[config.mk]
export PLATFORM = ihp-sg13g2
export DESIGN_NAME = gci_std_display_vram_writer
export DESIGN_NICKNAME = d
export VERILOG_FILES = /design/src/rtl/gci_std_display_vram_writer_pkg.sv /design/src/rtl/gci_std_display_sync_fifo.sv /design/src/rtl/gci_std_display_vram_writer.sv
export SDC_FILE = /design/constraint.sdc
export NUM_CORES = 1
export LEC_CHECK = 0
export BUFFER_PORTS_ARGS = -buffer_cell sg13g2_buf_2
export CAP_MARGIN = 20
export CORE_ASPECT_RATIO = 1.1
export CORE_UTILIZATION = 61
export CTS_CLUSTER_SIZE = 7
export DETAILED_ROUTE_END_ITERATION = 6
export PLACE_DENSITY = 0.82
export SLEW_MARGIN = 20
export SYNTH_ARGS = -nofsm -noshare
export SYNTH_HDL_FRONTEND = slang
export SYNTH_SLANG_ARGS = --single-unit
[constraint.sdc]
create_clock -name iCLOCK -period 1.8 [get_ports iCLOCK]
set_input_delay 0.27 -clock iCLOCK [delete_from_list [all_inputs] [get_ports iCLOCK]]
set_output_delay 0.27 -clock iCLOCK [all_outputs]
set_load 0.01 [all_outputs]
[src/rtl/gci_std_display_vram_writer_pkg.sv]
// Shared definitions for the display VRAM write path.
package gci_std_display_parameter;

  localparam int PL_MEM_ADDR_N = 23;

  typedef enum logic [1:0] {
    L_ST_IDLE   = 2'd0,
    L_ST_REQ    = 2'd1,
    L_ST_WRITE  = 2'd2,
    L_ST_FINISH = 2'd3
  } t_wr_state;

endpackage

[src/rtl/gci_std_display_sync_fifo.sv]
// Single-clock FIFO with occupancy count; head reads as zero when empty.
module gci_std_display_sync_fifo #(
  parameter int P_N       = 55,
  parameter int P_DEPTH_N = 4
)(
  input  logic               iCLOCK,
  input  logic               inRESET,
  input  logic               iRESET_SYNC,
  input  logic               iWR_EN,
  input  logic [P_N-1:0]     iWR_DATA,
  output logic               oWR_FULL,
  input  logic               iRD_EN,
  output logic [P_N-1:0]     oRD_DATA,
  output logic               oRD_EMPTY,
  output logic [P_DEPTH_N:0] oCOUNT
);

  localparam logic [P_DEPTH_N:0] L_DEPTH = {1'b1, {P_DEPTH_N{1'b0}}};

  logic [P_N-1:0]       r_mem [0:(2**P_DEPTH_N)-1];
  logic [P_DEPTH_N-1:0] r_wp;
  logic [P_DEPTH_N-1:0] r_rp;
  logic [P_DEPTH_N:0]   r_cnt;
  logic                 w_push;
  logic                 w_pop;

  assign oWR_FULL  = (r_cnt == L_DEPTH);
  assign oRD_EMPTY = (r_cnt == '0);
  assign oCOUNT    = r_cnt;
  // A push while full is dropped even if a pop happens in the same cycle.
  assign w_push    = iWR_EN && !oWR_FULL;
  assign w_pop     = iRD_EN && !oRD_EMPTY;
  assign oRD_DATA  = oRD_EMPTY ? '0 : r_mem[r_rp];

  // Pointer and occupancy tracking; pointers wrap naturally at the depth.
  always_ff @(posedge iCLOCK or negedge inRESET) begin
    if (!inRESET) begin
      r_wp  <= '0;
      r_rp  <= '0;
      r_cnt <= '0;
    end else if (iRESET_SYNC) begin
      r_wp  <= '0;
      r_rp  <= '0;
      r_cnt <= '0;
    end else begin
      if (w_push) r_wp <= r_wp + 1'b1;
      if (w_pop)  r_rp <= r_rp + 1'b1;
      case ({w_push, w_pop})
        2'b10:   r_cnt <= r_cnt + 1'b1;
        2'b01:   r_cnt <= r_cnt - 1'b1;
        default: r_cnt <= r_cnt;
      endcase
    end
  end

  // Storage array; contents are don't-care until written, so no reset.
  always_ff @(posedge iCLOCK) begin
    if (w_push) r_mem[r_wp] <= iWR_DATA;
  end

endmodule

[src/rtl/gci_std_display_vram_writer.sv]
// Buffers pixel writes and drains them to the VRAM interface in bursts.
//
// state  | meaning
// IDLE   | nothing granted; request once the FIFO holds data
// REQ    | oIF_REQ high, waiting for iIF_ACK
// WRITE  | granted; one word per cycle unless stalled or preempted
// FINISH | one-cycle oIF_FINISH, grant released
module gci_std_display_vram_writer
  import gci_std_display_parameter::*;
#(
  parameter int P_MEM_ADDR_N   = PL_MEM_ADDR_N,
  parameter int P_FIFO_DEPTH_N = 4,
  parameter int P_BURST_MAX    = 8
)(
  input  logic                    iCLOCK,
  input  logic                    inRESET,
  input  logic                    iRESET_SYNC,
  input  logic                    iWR_REQ,
  output logic                    oWR_BUSY,
  input  logic [P_MEM_ADDR_N-1:0] iWR_ADDR,
  input  logic [31:0]             iWR_DATA,
  output logic                    oIF_REQ,
  input  logic                    iIF_ACK,
  output logic                    oIF_FINISH,
  input  logic                    iIF_BREAK,
  output logic                    oIF_ENA,
  input  logic                    iIF_BUSY,
  output logic                    oIF_RW,
  output logic [P_MEM_ADDR_N-1:0] oIF_ADDR,
  output logic [31:0]             oIF_DATA
);

  localparam int                   L_BURST_W = $clog2(P_BURST_MAX + 1);
  localparam logic [P_FIFO_DEPTH_N:0] L_ONE  = {{P_FIFO_DEPTH_N{1'b0}}, 1'b1};

  t_wr_state                   r_state;
  t_wr_state                   w_state_next;
  logic [L_BURST_W-1:0]        r_burst;
  logic [P_FIFO_DEPTH_N:0]     w_count;
  logic                        w_empty;
  logic                        w_push;
  logic                        w_ena;
  logic                        w_empty_next;
  logic                        w_burst_last;
  logic [P_MEM_ADDR_N+31:0]    w_head;

  gci_std_display_sync_fifo #(
    .P_N       (P_MEM_ADDR_N + 32),
    .P_DEPTH_N (P_FIFO_DEPTH_N)
  ) u_fifo (
    .iCLOCK      (iCLOCK),
    .inRESET     (inRESET),
    .iRESET_SYNC (iRESET_SYNC),
    .iWR_EN      (iWR_REQ),
    .iWR_DATA    ({iWR_ADDR, iWR_DATA}),
    .oWR_FULL    (oWR_BUSY),
    .iRD_EN      (w_ena),
    .oRD_DATA    (w_head),
    .oRD_EMPTY   (w_empty),
    .oCOUNT      (w_count)
  );

  assign w_push       = iWR_REQ && !oWR_BUSY;
  assign w_ena        = (r_state == L_ST_WRITE) && !w_empty && !iIF_BUSY && !iIF_BREAK;
  // Occupancy after this edge is zero; a same-cycle push keeps the burst alive.
  assign w_empty_next = !w_push && ((w_count == '0) || (w_count == L_ONE && w_ena));
  assign w_burst_last = w_ena && (r_burst == L_BURST_W'(P_BURST_MAX - 1));

  assign oIF_ENA    = w_ena;
  assign oIF_REQ    = (r_state == L_ST_REQ);
  assign oIF_FINISH = (r_state == L_ST_FINISH);
  assign oIF_RW     = 1'b1;
  assign oIF_ADDR   = w_head[P_MEM_ADDR_N+31:32];
  assign oIF_DATA   = w_head[31:0];

  // State register; any reset drops the grant silently.
  always_ff @(posedge iCLOCK or negedge inRESET) begin
    if (!inRESET)         r_state <= L_ST_IDLE;
    else if (iRESET_SYNC) r_state <= L_ST_IDLE;
    else                  r_state <= w_state_next;
  end

  // Next-state decode.
  always_comb begin
    w_state_next = r_state;
    case (r_state)
      L_ST_IDLE:   if (w_count != '0) w_state_next = L_ST_REQ;
      L_ST_REQ:    if (iIF_ACK) w_state_next = L_ST_WRITE;
      L_ST_WRITE:  if (iIF_BREAK || w_empty_next || w_burst_last) w_state_next = L_ST_FINISH;
      L_ST_FINISH: w_state_next = L_ST_IDLE;
      default:     w_state_next = L_ST_IDLE;
    endcase
  end

  // Words written in the current grant; restarted on every new grant.
  always_ff @(posedge iCLOCK or negedge inRESET) begin
    if (!inRESET)                               r_burst <= '0;
    else if (iRESET_SYNC)                       r_burst <= '0;
    else if (r_state == L_ST_REQ && iIF_ACK)    r_burst <= '0;
    else if (w_ena)                             r_burst <= r_burst + L_BURST_W'(1);
  end

endmodule
==> results of run 1 <==
[cells in the final DEF, fill, tap and decap left out, drive strengths merged]
| cell | n |
|---|---|
| nand3b | 4 |
| buf | 780 |
| nor4 | 3 |
| and2 | 4 |
| mux4 | 220 |
| dlygate4sd3 | 1 |
| nand3 | 10 |
| and4 | 1 |
| nor2 | 27 |
| nor2b | 59 |
| o21ai | 61 |
| nor3 | 8 |
| xnor2 | 8 |
| and3 | 1 |
| inv | 9 |
| nand2 | 62 |
| or2 | 3 |
| xor2 | 6 |
| mux2 | 938 |
| a221oi | 2 |
| a21oi | 64 |
| nand4 | 2 |
| or4 | 1 |
| a22oi | 2 |
| nand2b | 4 |
| tiehi | 881 |
| dfrbpq | 899 |
[how the worst max path moves through the flow]
stage          cells past startpoint                    to  slack [ns]
6_report                           9          oIF_DATA[23]       -0.13
5_1_grt                            9           oIF_ADDR[9]       -0.25
4_1_cts                            8          oIF_ADDR[10]       -0.19
3_5_place_dp                       8  u_fifo.r_mem[11][25]        0.03
3_3_place_gp                       8   u_fifo.r_mem[3][15]        0.08
2_1_floorplan                      6          oIF_ADDR[14]        0.41
[per-stage QoR]
step                      power (W)  std cells
final                       0.05617       4060
after detailed placement    0.03491       3823
after floorplan             0.03376       3591
after CTS                   0.05592       4037
after global routing        0.05736       4060
after global placement      0.03466       3823
[flip-flops by register name, indices dropped and copies added, names as in the netlist]
| name | count |
|---|---|
| r_burst | 4 |
| r_state | 2 |
| u_fifo.oCOUNT | 5 |
| u_fifo.r_mem | 880 |
| u_fifo.r_rp | 4 |
| u_fifo.r_wp | 4 |
[per-layer routing]
layer / track usage / wire length (um) / up-vias
Metal1: - / - / 12659
Metal2: 0.3102 / 83250 / 12449
Metal3: 0.1839 / 61900 / 588
Metal4: 0.003500 / 4167 / 2
Metal5: 0 / 10 / -
[layout make-up]
| class | instances | share of cell area |
|---|---|---|
| multi-input combinational | 1490 | 0.3016 |
| inverter | 8 | 0.0005492 |
| tie | 881 | 0.06673 |
| clock inverter | 1 | 0.0001136 |
| clock buffer | 179 | 0.08474 |
| timing repair buffer | 602 | 0.08641 |
| sequential | 899 | 0.4598 |
[kinds of logic (layout without fill, tap and decap cells)]
kind of cell / after synthesis / after routing / share of synthesized area
other: 1 / 881 / 0.00009259
buffers and inverters: 321 / 790 / 0.07439
flip-flops: 899 / 899 / 0.5618
AND/OR/NAND/NOR: 189 / 189 / 0.02058
AO/OA/AOI/OAI: 129 / 129 / 0.01518
XOR/XNOR: 14 / 14 / 0.002592
multiplexers: 1158 / 1158 / 0.3253
[report_power, final]
| group | switching [W] | internal [W] |
|---|---|---|
| registers | 0.000815 | 0.0298 |
| clock network | 0.00655 | 0.0145 |
| logic | 0.00183 | 0.00270 |
[Yosys cell counts (all sizes together)]
cell / n / area, um^2
mux4: 220 / 8383
xnor2: 8 / 116.1
nand2: 62 / 450.0
and3: 1 / 12.70
or2: 3 / 27.22
tiehi: 1 / 7.258
a22oi: 2 / 21.70
nand2b: 4 / 36.29
nor2: 27 / 196.0
mux2: 938 / 17120
dfrbpq: 899 / 44040
a21oi: 64 / 586.1
nor3: 8 / 79.83
o21ai: 61 / 553.4
buf: 313 / 5781
nor4: 3 / 43.55
a221oi: 2 / 29.03
and2: 4 / 36.29
nand4: 2 / 21.77
xor2: 6 / 87.09
nand3: 10 / 90.72
nand3b: 4 / 50.80
nor2b: 59 / 535.2
and4: 1 / 16.33
or4: 1 / 16.33
inv: 8 / 50.80
[critical path: stages, from the launching register on]
cell and delay, ns:
dfrbpq_2 0.21, buf_16 0.10, buf_16 0.08, buf_16 0.08
buf_16 0.07, mux4_1 0.21, nor2b_2 0.12, a21oi_2 0.05
o21ai_1 0.18, buf_2 0.14
[what timing repair did]
action	CTS	global route
gates resized for setup	228	87
setup buffers	34	26
cloned	0	0
setup endpoints to repair	55	90
endpoints found under the hold margin	2	0
pin swaps	37	48
hold buffers	1	0
==> qor.yml, run 1 <==
status: "finished, violations left"
violations: "max-fanout violations, negative setup slack"
fin_area_mm2: 0.09581
core_area_mm2: 0.1277
p_leak_nw: 2915
pwr_density_cell_mw_per_mm2: 586.3
diodes: 0
hpwl_mm: 101.8
ant_nets: 0
fillCellCount: 4348
ir_drop_mv: 28.30
multi_input_area_mm2: 0.02890
endpoint_kind: "output pin"
final_core_util: 0.7502
synth_cell_types: 36
seq_area_frac_synth: 0.5618
worst_pin_slew_ns: 0.3866
rsz0062_at_grt: "yes"
wirelength_mm: 149.3
drive_above_1_share: 0.1860
skew_ns: 0.01076
cts_tree: "done"
grt.overflow.total: 0
cts_buffers: 178
place.gp.congestion: 0.4705
root_buffer: "buf_16"
drc_errors: 0
timing.final.crit_share: 1.074
ff2ff_path_depth: 11
syn_to_final_growth_pct: 22.23
hold_violations: 0
r2r-end: "u_fifo.r_mem[12][8]"
gr-usage-all-layers: 0.1214
synthCells: 2711
wire_per_inst_um: 36.78
grt_max_degree: 17
cap_violations: 0
fmax_ghz: 0.5172
setup_violations: 51
h-tree-depth: 5
rr_startpoint: "u_fifo.oCOUNT[2]"
antenna_found_initial: 0
syn_avg_cell_area_um2: 28.91
post-place-ws_ns: 0.03355
insertion_delay_ns: 0.41
tapCellCount: 0
ys_ff_latch: 899
hold_path_class: "input port to flip-flop"
whs_path_depth: 2
ioPinCount: 122
yosysWarnings: 1
cts.sinks: 899
grt_pass1_wl_mm: 221.0
drtIter0Drc: 1475
initial_core_util: 0.6138
ff2ff_setup_slack_ns: 0.06
drv_fanout: 1
path_clk_slew_ns: 0.02
rows: 99
grt_pass1_vias: 27681
startpoint_type: "flip-flop"
fp.dieW_um: 376.8
holdWs_ns: 0.07002
dr_total_vias: 25698
hp-start: "iWR_DATA[28]"
die_h_um: 411.0
portBuffers: 120
fin_setup_tns_ns: -2.694
drv_slew: 0
cp.required_ns: 1.53
timing.final.crit_period_ns: 1.934
dpl_cell_area_mm2: 0.08471
path_max_fanout: 7
netlist_area_mm2: 0.07839
avgViaCountPerCell: 6.330
dr.pass1.iters: 5
min_to: "u_fifo.r_mem[9][28]"
worstPathArrival_ns: 1.66
crit_start: "u_fifo.r_rp[0]"
num-nets-final: 4122
cts_buffer_depth: 4
setup_slack_ns: -0.1336
die_area_mm2: 0.1548
worstSetupPathType: "flip-flop to output pin"
seq_area_mm2: 0.04406
timing.slew.headroom: 0.8458
Power figures use the tool's default switching activity.
==> inputs of run 2 (changes only) <==
--- a/config.mk
+++ b/config.mk
@@ -12,7 +12,9 @@
 export CTS_CLUSTER_SIZE = 7
 export DETAILED_ROUTE_END_ITERATION = 6
 export PLACE_DENSITY = 0.82
+export REMOVE_ABC_BUFFERS = 1
 export SLEW_MARGIN = 20
 export SYNTH_ARGS = -nofsm -noshare
 export SYNTH_HDL_FRONTEND = slang
+export SYNTH_HIERARCHICAL = 1
 export SYNTH_SLANG_ARGS = --single-unit
==> run 2 against run 1 <==
Against the previous run:
- the run still ends with max-fanout violations, negative setup slack unresolved
- die area shrank 1.7%
- critical path type unchanged
- critical path depth is the same
- wire length grew 1.4%
- clock skew grew 0.013 ns
- worst setup slack lost 0.033 ns
- register-to-register slack is essentially flat
==> qor.yml, run 2 <==
largest_reg_flops: 880  # unchanged
fp.dieW_um: 373.5  # -0.87%
cpPeakStageDelay_ns: 0.27  # +0.06 ns
hpwl_mm: 102.5  # +0.74%
final_core_util: 0.7619  # +0.01171
cts.sinks: 899  # unchanged
synthTopCellsByCount: "mux2_1 (915), dfrbpq_1 (899), mux4_1 (220)"
fillCellCount: 4130  # -5.0%
synth_top_area_share: 0.5727  # +0.01089
dpl.cell_count: 3838  # +0.39%
grt_max_degree: 17  # unchanged
tapCellCount: 0  # unchanged
root_buffer: "buf_16"
cp.required_ns: 1.53  # about the same
timing.final.crit_period_ns: 1.966  # +0.03270 ns
use_metal3: 0.1908  # +0.006861
synth_cell_types: 37  # +2.8%
seq_area_mm2: 0.04406  # unchanged
insertion_delay_ns: 0.42  # about the same
portBuffers: 120  # unchanged
startpoint_type: "flip-flop"
fin_cells: 4089  # +0.71%
multi_input_area_mm2: 0.02851  # -1.3%
yosysMostFrequentCell: "mux2_1"
path_max_fanout: 7  # unchanged
setup_slack_ns: -0.1662  # -0.03270 ns
synth_area_leaders: "dfrbpq_1 (57%), mux2_1 (22%), mux4_1 (11%)"
antenna_found_initial: 0  # unchanged
wirelength_mm: 151.4  # +1.4%
synthFlopType: "dfrbpq_1"
busiest_layer: "Metal2"
timing.slew.headroom: 0.8410  # -0.004806
avgViaCountPerCell: 6.358  # +0.45%
wire_per_inst_um: 37.02  # +0.65%
synthCells: 2695  # -0.59%
ys_ff_latch: 899  # unchanged
crit_path_top_delay_cell: "mux4_1"
drtIter0Drc: 1730  # +17%
gr-usage-all-layers: 0.1244  # +0.003011
die_area_mm2: 0.1522  # -1.7%
pwr_density_cell_mw_per_mm2: 579.8  # -1.1%
num-nets-final: 4151  # +0.70%
drive_above_1_share: 0.1602  # -0.02577
diodes: 0  # unchanged
cts_tree: "done"
grt_util_metal4: 0.004432  # +0.0009318
die_h_um: 407.4  # -0.87%
syn_to_final_growth_pct: 24.03
crit_chain: "buf_16 -> buf_2 -> buf_16 -> buf_1 -> mux4_1 -> mux2_2 -> o21ai_1 -> a21oi_1 -> buf_2"
skew_ns: 0.02418  # +0.01342 ns
dr_total_vias: 25999  # +1.2%
timing.final.crit_share: 1.092  # +0.01817
status: "finished, violations left"
grt.overflow.total: 0  # unchanged
worst_pin_slew_ns: 0.3986  # +0.01205 ns
fmax_ghz: 0.5086  # -1.7%
seq_area_frac_synth: 0.5727  # +0.01089
grt_pass1_vias: 27688  # +0.025%
place.gp.congestion: 0.4776  # +1.5%
initial_core_util: 0.6143  # about the same
endpoint_kind: "output pin"
cts_buffers: 178  # unchanged
drv_fanout: 1  # unchanged
dpl_cell_area_mm2: 0.08432  # -0.46%
core_area_mm2: 0.1252  # -2.0%
ant_nets: 0  # unchanged
netlist_area_mm2: 0.07690  # -1.9%
drc_errors: 0  # unchanged
rsz0062_at_grt: "yes"
yosysWarnings: 4  # +3
drv_slew: 0  # unchanged
syn_avg_cell_area_um2: 28.53  # -1.3%
yosys.area.top_type: "dfrbpq_1"
hold_path_class: "input port to flip-flop"
mostFrequentLayoutCell: "mux2_1"
grt_pass1_wl_mm: 221.6  # +0.26%
setup_violations: 50  # -2.0%
ir_drop_mv: 11.00  # -61%
h-tree-depth: 5  # unchanged
final_cell_mix: "mux2_1 (908), dfrbpq_1 (891), tiehi (881)"
cap_violations: 0  # unchanged
cp.buffers_inverters: 5  # unchanged
rows: 98  # -1.0%
top_register: "u_fifo/r_mem"
ff2ff_setup_slack_ns: 0.05  # about the same
cts_buffer_depth: 4  # unchanged
dr.pass1.iters: 5  # unchanged
hold_violations: 0  # unchanged
worstPathArrival_ns: 1.70  # +0.04 ns
violations: "max-fanout violations, negative setup slack"
path_clk_slew_ns: 0.02  # about the same
fin_area_mm2: 0.09538  # -0.45%
crit_family: "buffers and inverters"
ioPinCount: 122  # unchanged
p_leak_nw: 2778  # -4.7%
grt.metal2_usage: 0.3134  # +0.003220
worstSetupPathType: "flip-flop to output pin"
==> run 2: worst register-to-register path, stage by stage, from the launching register on <==
cell and delay [ns]:
dfrbpq_1 0.28, inv_4 0.11, nand2_2 0.09, inv_1 0.11, nor4_2 0.21, buf_1 0.16
buf_2 0.15, xor2_1 0.17, a21oi_1 0.14, nor3_1 0.18
==> run 2: layer usage <==
layer	vias up	wire length (um)	part of all wire
Metal2	12545	84570	0.56
Metal5	-	0	0
Metal1	12803	-	-
Metal4	0	4467	0.030
Metal3	651	62330	0.41
==> run 2: layout make-up <==
cell class	count	area share
multi-input combinational	1470	0.2989
sequential	899	0.4619
tie	881	0.06704
timing repair buffer	646	0.08606
clock buffer	179	0.08513
inverter	13	0.0007990
clock inverter	1	0.0001141
==> run 2: logic make-up (layout without fill, tap and decap cells) <==
family | count (synthesis) | after routing | synth area share
mux | 1135 | 1135 | 0.3249
flops | 899 | 899 | 0.5727
xor+xnor | 7 | 7 | 0.001321
compound gates | 190 | 190 | 0.02396
other cells | 2 | 881 | 0.0001888
simple gates | 138 | 138 | 0.01793
buf+inv | 324 | 839 | 0.05896
==> run 2: through the flow <==
stage / hold slack (ns) / TNS, ns / power [W] / setup slack (ns)
2_1_floorplan: 0.2987 / -1180.33 / 0.03297 / -5.767
3_3_place_gp: 0.3076 / 0 / 0.03398 / 0.1073
3_5_place_dp: 0.3092 / -0.002094 / 0.03417 / -0.002094
4_1_cts: 0.002213 / -5.147 / 0.05508 / -0.1692
5_1_grt: -0.06595 / -10.47 / 0.05645 / -0.3071
6_report: 0.05715 / -3.418 / 0.05530 / -0.1662
==> run 2: report_power, final <==
part	switching (W)	internal, W
Clock	0.00652	0.0145
Sequential	0.000725	0.0296
Combinational	0.00165	0.00238
==> run 2: path summary, 6_finish.rpt <==
| kind | startpoint | to | cells after the start |
|---|---|---|---|
| worst max-delay path | u_fifo/r_rp[2] | oIF_ADDR[3] | 9 |
| worst min-delay path | iWR_ADDR[2] | u_fifo/r_mem[2][34] | 2 |
| worst max register to register | u_fifo/oCOUNT[4] | u_fifo/oCOUNT[0] | 9 |
| worst min register to register | u_fifo/r_mem[11][33] | u_fifo/r_mem[11][33] | 1 |
| max in group asynchronous | inRESET | u_fifo/oCOUNT[4] | 2 |
| min in group asynchronous | inRESET | u_fifo/oCOUNT[2] | 1 |
==> run 2: what timing repair did <==
action | in CTS | in global routing
pin swaps | 45 | 42
endpoints found under the setup margin | 57 | 375
gates resized for setup | 196 | 110
hold buffers | 1 | 3
hold endpoints to repair | 2 | 3
setup buffers | 28 | 43
==> inputs of run 3 (changes only) <==
--- a/config.mk
+++ b/config.mk
@@ -11,6 +11,7 @@
 export CORE_UTILIZATION = 61
 export CTS_CLUSTER_SIZE = 7
 export DETAILED_ROUTE_END_ITERATION = 6
+export MAX_ROUTING_LAYER = Metal4
 export PLACE_DENSITY = 0.82
 export REMOVE_ABC_BUFFERS = 1
 export SLEW_MARGIN = 20
==> run 3 against run 2 <==
Against the previous run:
- the run still ends with max-fanout violations, negative setup slack unresolved
- largest power group unchanged
- critical path depth unchanged
- critical path type unchanged
- count of clock-buffer cells in the layout is the same
- flip-flop and latch count unchanged
- cell area is the same
- sequential power barely moved
- largest cell class unchanged
- clock power about the same
- worst hold slack gained 0.0037 ns
- core utilization unchanged
- global-route usage grew 4.7 points
- die area is the same
- sequential share of layout area did not move
==> qor.yml, run 3 (same netlist as run 2, synthesis figures left out) <==
pwr_density_cell_mw_per_mm2: 580.2  # about the same
core_area_mm2: 0.1252  # unchanged
drv_fanout: 1  # unchanged
portBuffers: 120  # unchanged
timing.slew.headroom: 0.8604  # +0.01937
setup_violations: 52  # +4.0%
drive_above_1_share: 0.1595  # -0.0007337
fin_cells: 4089  # unchanged
initial_core_util: 0.6143  # unchanged
top_register: "u_fifo/r_mem"
cap_violations: 0  # unchanged
fmax_ghz: 0.5047  # -0.77%
root_buffer: "buf_16"
cpPeakStageDelay_ns: 0.26  # about the same
dpl_cell_area_mm2: 0.08432  # unchanged
ff2ff_setup_slack_ns: -0.01  # -0.06 ns
drc_errors: 0  # unchanged
fin_area_mm2: 0.09538  # unchanged
power_w: 0.05533  # about the same
cts.sinks: 899  # unchanged
rows: 98  # unchanged
dr.pass1.iters: 5  # unchanged
diodes: 0  # unchanged
timing.final.crit_share: 1.101  # +0.008463
path_clk_slew_ns: 0.02  # about the same
hold_path_class: "input port to flip-flop"
cts_buffers: 178  # unchanged
cts_tree: "done"
dr_total_vias: 26245  # +0.95%
hpwl_mm: 102.5  # unchanged
grt.overflow.total: 0  # unchanged
grt_pass1_wl_mm: 222.6  # +0.47%
path_max_fanout: 7  # unchanged
status: "finished, violations left"
tapCellCount: 0  # unchanged
grt_pass1_vias: 27857  # +0.61%
startpoint_type: "flip-flop"
place.gp.congestion: 0.5909  # +24%
die_area_mm2: 0.1522  # unchanged
cts_buffer_depth: 4  # unchanged
die_h_um: 407.4  # unchanged
cp.required_ns: 1.53  # about the same
largest_reg_flops: 880  # unchanged
avgViaCountPerCell: 6.418  # +0.95%
endpoint_kind: "output pin"
crit_family: "buffers and inverters"
worst_pin_slew_ns: 0.3500  # -0.04857 ns
seq_area_mm2: 0.04406  # unchanged
insertion_delay_ns: 0.41  # about the same
worstSetupPathType: "flip-flop to output pin"
setup_slack_ns: -0.1815  # -0.01523 ns
final_cell_mix: "mux2_1 (908), dfrbpq_1 (891), tiehi (881)"
ioPinCount: 122  # unchanged
fillCellCount: 4133  # +0.073%
hold_violations: 0  # unchanged
final_core_util: 0.7619  # unchanged
multi_input_area_mm2: 0.02851  # unchanged
drv_slew: 0  # unchanged
p_leak_nw: 2776  # about the same
wire_per_inst_um: 37.37  # +0.96%
h-tree-depth: 5  # unchanged
skew_ns: 0.01170  # -0.01248 ns
crit_chain: "buf_16 -> buf_2 -> buf_16 -> buf_1 -> mux4_1 -> mux2_2 -> o21ai_1 -> a21oi_1 -> buf_2"
rsz0062_at_grt: "yes"
dpl.cell_count: 3838  # unchanged
gr-usage-all-layers: 0.1712  # +0.04676
drtIter0Drc: 1825  # +5.5%
timing.final.crit_period_ns: 1.981  # +0.01523 ns
crit_path_top_delay_cell: "mux4_1"
fp.dieW_um: 373.5  # unchanged
antenna_found_initial: 0  # unchanged
num-nets-final: 4151  # unchanged
wirelength_mm: 152.8  # +0.96%
syn_to_final_growth_pct: 24.03  # unchanged
cp.buffers_inverters: 5  # unchanged
grt_max_degree: 17  # unchanged
ir_drop_mv: 13.67  # +24%
fin_setup_tns_ns: -3.156  # +0.2614 ns
worstPathArrival_ns: 1.71  # about the same
violations: "max-fanout violations, negative setup slack"
ant_nets: 0  # unchanged
mostFrequentLayoutCell: "mux2_1"
## run 3: cell types whose count changed in the layout (fill, tap and decap cells not counted)
cell	delta
buf_4	-3
buf_16	+1
buf_1	+3
buf_8	-1
## run 3: per-stage QoR
| stage | setup slack (ns) | hold slack (ns) |
|---|---|---|
| finish | -0.1815 | 0.06090 |
| global route | -0.3237 | -0.007066 |
| CTS | -0.1692 | 0.002213 |
| detailed placement | -0.002094 | 0.3092 |
| global placement | 0.1073 | 0.3076 |
| floorplan | -5.767 | 0.2987 |
## run 3: cell type report
cell class / instances / share of cell area
Clock buffer: 179 / 0.08513
Clock inverter: 1 / 0.0001141
Inverter: 13 / 0.0007990
Multi-Input combinational cell: 1470 / 0.2989
Sequential cell: 899 / 0.4619
Tie cell: 881 / 0.06704
Timing Repair Buffer: 646 / 0.08606
## run 3: power by group
group / switching (W) / total (W) / internal, W
registers: 0.000731 / 0.0303 / 0.0296
logic: 0.00166 / 0.00405 / 0.00239
clock network: 0.00653 / 0.0210 / 0.0145
total: 0.00892 / 0.0553 / 0.0464
## run 3: final timing paths
path,from,end,cells past startpoint
min in group asynchronous,inRESET,u_fifo/r_rp[3],1
worst max-delay path,u_fifo/r_rp[2],oIF_ADDR[2],9
worst min-delay path,iWR_ADDR[2],u_fifo/r_mem[2][34],2
max in group asynchronous,inRESET,u_fifo/oCOUNT[4],2
worst min register to register,u_fifo/r_mem[1][53],u_fifo/r_mem[1][53],1
worst max register to register,u_fifo/oCOUNT[0],u_fifo/r_mem[12][46],8
## run 3: timing repair
action,in CTS,in global routing
hold buffers,1,3
hold endpoints to repair,2,3
setup endpoints to repair,57,371
resized for setup,196,103
pin swaps,45,44
setup buffers,28,43
## run 3: metal layers
layer,vias up,routed length [um],track usage
Metal2,12700,84650,0.3136
Metal3,743,62740,0.1909
Metal4,0,5433,0.004487
Metal1,12802,-,-
Metal5,-,0,-
